**src/rtl/bias_add_relu_stage.sv**
```systemverilog
// -----------------------------------------------------------------------------
// bias_add_relu_stage
//
// Output stage that sits after the adder tree of a SqueezeNext layer. Each
// accepted vector holds N_adder_tree signed accumulator lanes. For every lane
// the stage adds the matching 18-bit bias word and saturates the sum to OUT_W.
// If RELU is set, negative results are then clamped to zero. The stage is a
// two-register valid/ready pipeline (add, then saturate/activate) with full
// backpressure. A vector counter tags each vector so the output can mark the
// last vector of every feature map.
//
// Ports
//   clk         rising-edge clock
//   rst_n       asynchronous active-low reset
//   bias_in     packed 18-bit signed biases, lane i at [18*i +: 18] (static)
//   acc_in      packed ACC_W-bit signed accumulators, lane i at [ACC_W*i +: ACC_W]
//   in_valid    acc_in holds a vector
//   in_ready    stage can take a vector this cycle
//   out_data    packed OUT_W-bit results, same lane order as acc_in
//   out_valid   out_data holds a vector
//   out_ready   downstream takes out_data this cycle
//   out_last    the vector on out_data is number FRAME_LEN-1 of its frame
//   frame_done  one-cycle pulse, the cycle after the last vector of a frame
//               leaves the stage
// -----------------------------------------------------------------------------
module bias_add_relu_stage #(
    parameter int N_adder_tree = 16,
    parameter int ACC_W        = 18,
    parameter int OUT_W        = 18,
    parameter int RELU         = 1,
    parameter int FRAME_LEN    = 196
) (
    input  logic                          clk,
    input  logic                          rst_n,
    input  logic [N_adder_tree*18-1:0]    bias_in,
    input  logic [N_adder_tree*ACC_W-1:0] acc_in,
    input  logic                          in_valid,
    output logic                          in_ready,
    output logic [N_adder_tree*OUT_W-1:0] out_data,
    output logic                          out_valid,
    input  logic                          out_ready,
    output logic                          out_last,
    output logic                          frame_done
);

    localparam int BIAS_W = 18;
    // One guard bit above the accumulator width, so acc + bias cannot overflow.
    localparam int SUM_W  = ACC_W + 1;
    localparam int CNT_W  = (FRAME_LEN > 1) ? $clog2(FRAME_LEN) : 1;

    localparam logic [CNT_W-1:0] LAST_TAG = CNT_W'(FRAME_LEN - 1);

    // Saturation limits for OUT_W, expressed at the sum width so the compare
    // is a plain signed compare.
    localparam logic signed [SUM_W-1:0] SAT_MAX =
        {{(SUM_W-OUT_W+1){1'b0}}, {(OUT_W-1){1'b1}}};
    localparam logic signed [SUM_W-1:0] SAT_MIN =
        {{(SUM_W-OUT_W+1){1'b1}}, {(OUT_W-1){1'b0}}};

    // ---------------------------------------------------------------------
    // Pipeline control
    // ---------------------------------------------------------------------
    logic             r_s1_valid;
    logic [CNT_W-1:0] r_s1_tag;
    logic             r_s2_valid;
    logic             r_s2_last;
    logic             r_frame_done;
    logic [CNT_W-1:0] r_vcnt;

    logic             w_s2_adv;
    logic             w_s1_adv;
    logic             w_accept;
    logic             w_xfer;
    logic             w_s2_load;
    logic [CNT_W-1:0] w_vcnt_next;

    // A stage may take new data when it is empty or its contents move on in
    // the same cycle. in_ready depends on out_ready and the valid flags only,
    // never on in_valid.
    assign w_s2_adv  = !r_s2_valid || out_ready;
    assign w_s1_adv  = !r_s1_valid || w_s2_adv;
    assign w_accept  = in_valid && w_s1_adv;
    assign w_xfer    = r_s2_valid && out_ready;
    // Lane data in stage 2 changes only when a real vector moves in. After a
    // bubble, out_data keeps the last result instead of showing junk.
    assign w_s2_load = w_s2_adv && r_s1_valid;

    assign w_vcnt_next = (r_vcnt == LAST_TAG) ? '0 : r_vcnt + 1'b1;

    always_ff @(posedge clk or negedge rst_n) begin
        if (!rst_n) begin
            r_s1_valid   <= 1'b0;
            r_s1_tag     <= '0;
            r_s2_valid   <= 1'b0;
            r_s2_last    <= 1'b0;
            r_frame_done <= 1'b0;
            r_vcnt       <= '0;
        end else begin
            // Stage 1: take a new vector, or empty out when its vector has
            // moved on to stage 2.
            if (w_accept) begin
                r_s1_valid <= 1'b1;
                r_s1_tag   <= r_vcnt;
                r_vcnt     <= w_vcnt_next;
            end else if (w_s1_adv) begin
                r_s1_valid <= 1'b0;
            end

            // Stage 2: out_last is valid only together with a real vector.
            if (w_s2_adv) begin
                r_s2_valid <= r_s1_valid;
                r_s2_last  <= r_s1_valid && (r_s1_tag == LAST_TAG);
            end

            // The pulse appears in the cycle after the last vector is taken.
            r_frame_done <= w_xfer && r_s2_last;
        end
    end

    assign in_ready   = w_s1_adv;
    assign out_valid  = r_s2_valid;
    assign out_last   = r_s2_last;
    assign frame_done = r_frame_done;

    // ---------------------------------------------------------------------
    // Per-lane datapath: bias add (stage 1), saturate and ReLU (stage 2)
    // ---------------------------------------------------------------------
    genvar gi;
    generate
        for (gi = 0; gi < N_adder_tree; gi++) begin : g_lane
            logic        [ACC_W-1:0]  w_acc;
            logic        [BIAS_W-1:0] w_bias;
            logic signed [SUM_W-1:0]  w_sum;
            logic signed [SUM_W-1:0]  r_sum;
            logic        [OUT_W-1:0]  w_sat;
            logic        [OUT_W-1:0]  r_out;

            assign w_acc  = acc_in[ACC_W*gi +: ACC_W];
            assign w_bias = bias_in[BIAS_W*gi +: BIAS_W];

            // Sign-extend both operands to the sum width before adding.
            assign w_sum = {{(SUM_W-ACC_W){w_acc[ACC_W-1]}}, w_acc}
                         + {{(SUM_W-BIAS_W){w_bias[BIAS_W-1]}}, w_bias};

            always_comb begin
                w_sat = r_sum[OUT_W-1:0];
                if (r_sum > SAT_MAX) begin
                    w_sat = SAT_MAX[OUT_W-1:0];
                end else if (r_sum < SAT_MIN) begin
                    w_sat = SAT_MIN[OUT_W-1:0];
                end
                // ReLU is applied after saturation, so a saturated negative
                // value also goes to zero.
                if ((RELU != 0) && w_sat[OUT_W-1]) begin
                    w_sat = '0;
                end
            end

            always_ff @(posedge clk or negedge rst_n) begin
                if (!rst_n) begin
                    r_sum <= '0;
                    r_out <= '0;
                end else begin
                    if (w_accept) begin
                        r_sum <= w_sum;
                    end
                    if (w_s2_load) begin
                        r_out <= w_sat;
                    end
                end
            end

            assign out_data[OUT_W*gi +: OUT_W] = r_out;
        end
    endgenerate

endmodule
```
**config.mk**
```make
export PLATFORM = asap7
export DESIGN_NAME = bias_add_relu_stage
export DESIGN_NICKNAME = d
export VERILOG_FILES = /design/src/rtl/bias_add_relu_stage.sv
export SDC_FILE = /design/constraint.sdc
export NUM_CORES = 2
export LEC_CHECK = 0
export BUFFER_PORTS_ARGS = -buffer_cell BUFx4_ASAP7_75t_R
export CAP_MARGIN = 15
export CELL_PAD_IN_SITES_DETAIL_PLACEMENT = 1
export CELL_PAD_IN_SITES_GLOBAL_PLACEMENT = 1
export CORE_MARGIN = 2
export CORE_UTILIZATION = 46
export CORNER = TC
export CTS_CLUSTER_DIAMETER = 10
export DETAILED_ROUTE_END_ITERATION = 12
export GPL_ROUTABILITY_DRIVEN = 0
export PLACE_DENSITY_LB_ADDON = 0.25
export SYNTH_ARGS = -nofsm -noshare
export SYNTH_HDL_FRONTEND = slang
export SYNTH_SLANG_ARGS = --single-unit
```
**constraint.sdc**
```tcl
# times in ps, capacitances in fF
create_clock -name clk -period 420 [get_ports clk]
set_input_delay 63 -clock clk [delete_from_list [all_inputs] [get_ports clk]]
set_output_delay 63 -clock clk [all_outputs]
set_load 2 [all_outputs]
```
==> results.py <==
metrics = {
    "status": {
        "outcome": "finished clean",
    },
    "clock_tree": {
        "clk_pin_slew_ps": 18,
        "clockBufferDepth": 3,
        "cts_tree": "done",
        "htreeDepth": 2,
        "numCtsBuffers": 40,
        "root_buffer": "BUFx8",
        "clock-sinks": 596,
        "insertion_delay_ps": 102,
    },
    "yosys": {
        "yosysMostFrequentCell": "DFFASRHQNx1",
        "synthCells": 4424,
        "synth_common_cells": "596 x DFFASRHQNx1, 531 x AO21x1, 488 x NAND2x1, 377 x AND3x1, 353 x XOR2x2",
        "synth_cell_types": 41,
        "seq_area_frac_synth_pct": 36.7,
        "synth.area.top_cells": "DFFASRHQNx1 37%, XOR2x2 9.2%, AO21x1 7.6%, NAND2x1 6.9%, AND3x1 5.4%",
        "synth_top_area_cell": "DFFASRHQNx1",
        "synth_ff_type": "DFFASRHQNx1",
        "syn_avg_cell_area_um2": 0.139,
        "yosys_register_bits": 596,
        "syn-cell-area_um2": 615,
        "synthArstFlopShare_pct": 100,
        "synth_top_area_share_pct": 36.7,
        "ys_warn_count": 1,
    },
    "die": {
        "die_area_mm2": 0.00165,
        "fp-row-count": 134,
        "die_y_um": 40.6,
        "ioPinCount": 872,
        "dieWidth_um": 40.6,
        "core-area_mm2": 0.00132,
        "start_util_pct": 46.6,
    },
    "global_route": {
        "grt_pass1_wl_mm": 26.0,
        "grtUsageTotal_pct": 12.5,
        "grt_max_degree": 80,
        "grt_overflow": 0,
        "first_global_vias": 43400,
    },
    "place": {
        "dp_hpwl_mm": 14.3,
        "port_buffers": 855,
    },
    "route": {
        "wl_per_cell_um": 2.85,
        "via_per_inst": 7.41,
        "wl_m3_mm": 7.91,
        "ant_nets": 0,
        "drt_pass1_iterations": 4,
        "num_vias": 46000,
        "wl_m2_mm": 5.92,
        "drt-total-wl_mm": 17.7,
        "drt_iter0_drc": 1024,
        "route.m4.wl_mm": 2.54,
        "drc": 0,
    },
    "setup_path": {
        "endpoint_kind": "output port",
        "reg2reg_slack_ps": 61,
        "cp-endpoint": "in_ready",
        "worstSetupStartpointType": "register",
        "rr_worst_depth": 7,
        "crit_arrival_ps": 322,
        "r2r_start": "out_valid",
        "worstSetupPathType": "register to output port",
        "crit_start": "out_valid",
        "critPathRequiredTime_ps": 357,
        "timing.rr.end": "g_lane[14].r_sum[0]",
        "path_max_fanout": 27,
    },
    "sta": {
        "hold_viol": 0,
        "slew_headroom_pct": 15.9,
        "layout_worst_path_cycle_share_pct": 91.6,
        "setup_tns_ps": 0,
        "report.final.slew_viol_count": 0,
        "clock_skew_ps": 9.60,
        "tightest_slew_ps": 269,
        "fmax_mhz": 2600,
        "finalSetupViolCount": 0,
        "rsz0062_at_grt": "false",
        "post-route-min-period_ps": 385,
    },
    "pwr": {
        "swShare_pct": 34.9,
        "cellInternalPower_mw": 4.34,
        "p_leak_nw": 538,
        "p_switching_mw": 2.32,
        "combPwrFrac_pct": 41.4,
        "p_total_mw": 6.66,
        "power.density_mw_per_mm2": 8830,
        "p_clk_share_pct": 21.5,
        "seq_power_share_pct": 37.1,
        "ir_worst_vdd_mv": 3.87,
    },
    "layout": {
        "nNetsFinal": 6448,
        "syn2layout_area_growth_pct": 22.5,
        "drive_gt1_share_pct": 43.0,
        "antenna_cells": 0,
    },
    "flow_run": {
        "max-cap-violations": 0,
    },
    "min_path": {
        "hp-class": "input pin to register",
    },
}
per-layer routing:
| layer | GRT usage (%) | share of wire (%) |
|---|---|---|
| M2 | 26.0 | 34 |
| M3 | 23.5 | 45 |
| M4 | 6.89 | 14 |
| M5 | 5.36 | 7.3 |
| M6 | 0 | 0.0057 |
| M7 | 0 | 0 |
worst min-delay path by stage:
stage / startpoint / to / slack (ps) / cells past startpoint
floorplan: rst_n / frame_done / 42 / 0
global placement: r_s1_tag[2] / r_s1_tag[2] / 57 / 1
detailed placement: r_s1_tag[4] / r_s1_tag[4] / 58 / 1
CTS: out_ready / frame_done / 0.3 / 3
global route: out_ready / frame_done / 0.8 / 3
finish: out_ready / frame_done / 9 / 3
layout make-up:
class	instances	area [um2]
repair buffers	976	99.9
clock buffers	51	14.0
multi-input cells	3258	358
well taps	336	9.80
inverters	352	15.4
clock inverters	22	3.86
fillers	9415	567
tie cells	612	26.8
flip-flops and latches	596	226
worst max-delay path, cell delays in order (launching register included):
cell	delay (ps)
DFFASRHQNx1	77
OR3x2	51
BUFx6f	33
BUFx4	45
kinds of logic after synthesis:
kind of cell	share of synthesized area, %
AND/OR/NAND/NOR	21.1
AO/OA/AOI/OAI	19.6
flip-flops	36.7
buffers and inverters	5.06
XOR/XNOR	12.3
adder cells (fa/ha/maj)	5.20
other	0.0142
power by group through the flow:
| stage | sequential [mW] | combinational (mW) | clock, mW |
|---|---|---|---|
| 2_1_floorplan | 2.34 | 1.98 | 0 |
| 3_3_place_gp | 2.50 | 2.74 | 0 |
| 3_5_place_dp | 2.51 | 2.76 | 0 |
| 4_1_cts | 2.47 | 2.78 | 1.44 |
| 5_1_grt | 2.50 | 2.89 | 1.49 |
| 6_report | 2.47 | 2.76 | 1.43 |
cells in the final DEF (no fill, tap or decap), types with 68 or more instances in the layout:
| master | Yosys | layout |
|---|---|---|
| AND2x2 | 347 | 347 |
| BUFx4 | 0 | 854 |
| XOR2x2 | 353 | 353 |
| OA21x2 | 246 | 246 |
| NAND2x1 | 488 | 488 |
| AO221x1 | 68 | 68 |
| MAJx2 | 194 | 194 |
| XNOR2x2 | 118 | 118 |
| DFFASRHQNx1 | 596 | 596 |
| AND3x1 | 377 | 377 |
| BUFx3 | 0 | 76 |
| NOR2x1 | 80 | 80 |
| OR2x2 | 85 | 85 |
| AOI21x1 | 80 | 80 |
| AO21x1 | 531 | 531 |
| TIEHIx1 | 1 | 596 |
| INVx1 | 352 | 352 |
state kept, by name (all words and copies together), names as in the netlist:
register / count
frame_done: 1
out_last: 1
g_lane.r_out: 272
out_valid: 1
r_s1_valid: 1
r_s1_tag: 8
r_vcnt: 8
g_lane.r_sum: 304
repair_timing:
item / in CTS / in global routing
resized for setup: 5 / 0
setup endpoints to repair: 1 / 1
setup buffers: 0 / 2
pin swaps: 1 / 1
endpoints found under the hold margin: 111 / 1
hold buffers: 15 / 1
stage by stage:
step	instances	hold slack, ps	worst slack (ps)	utilization [%]	cell area [um2]
after floorplan	5034	41.8	45.5	-	642
after global placement	6112	57.5	3.20	55.6	734
after detailed placement	6112	58.4	3.36	55.6	734
after CTS	6200	0.281	9.69	57.0	753
after global routing	6203	0.832	20.2	57.1	753
final	6203	9.41	35.4	57.1	753
Note: power is estimated with default switching activity, not from simulation.
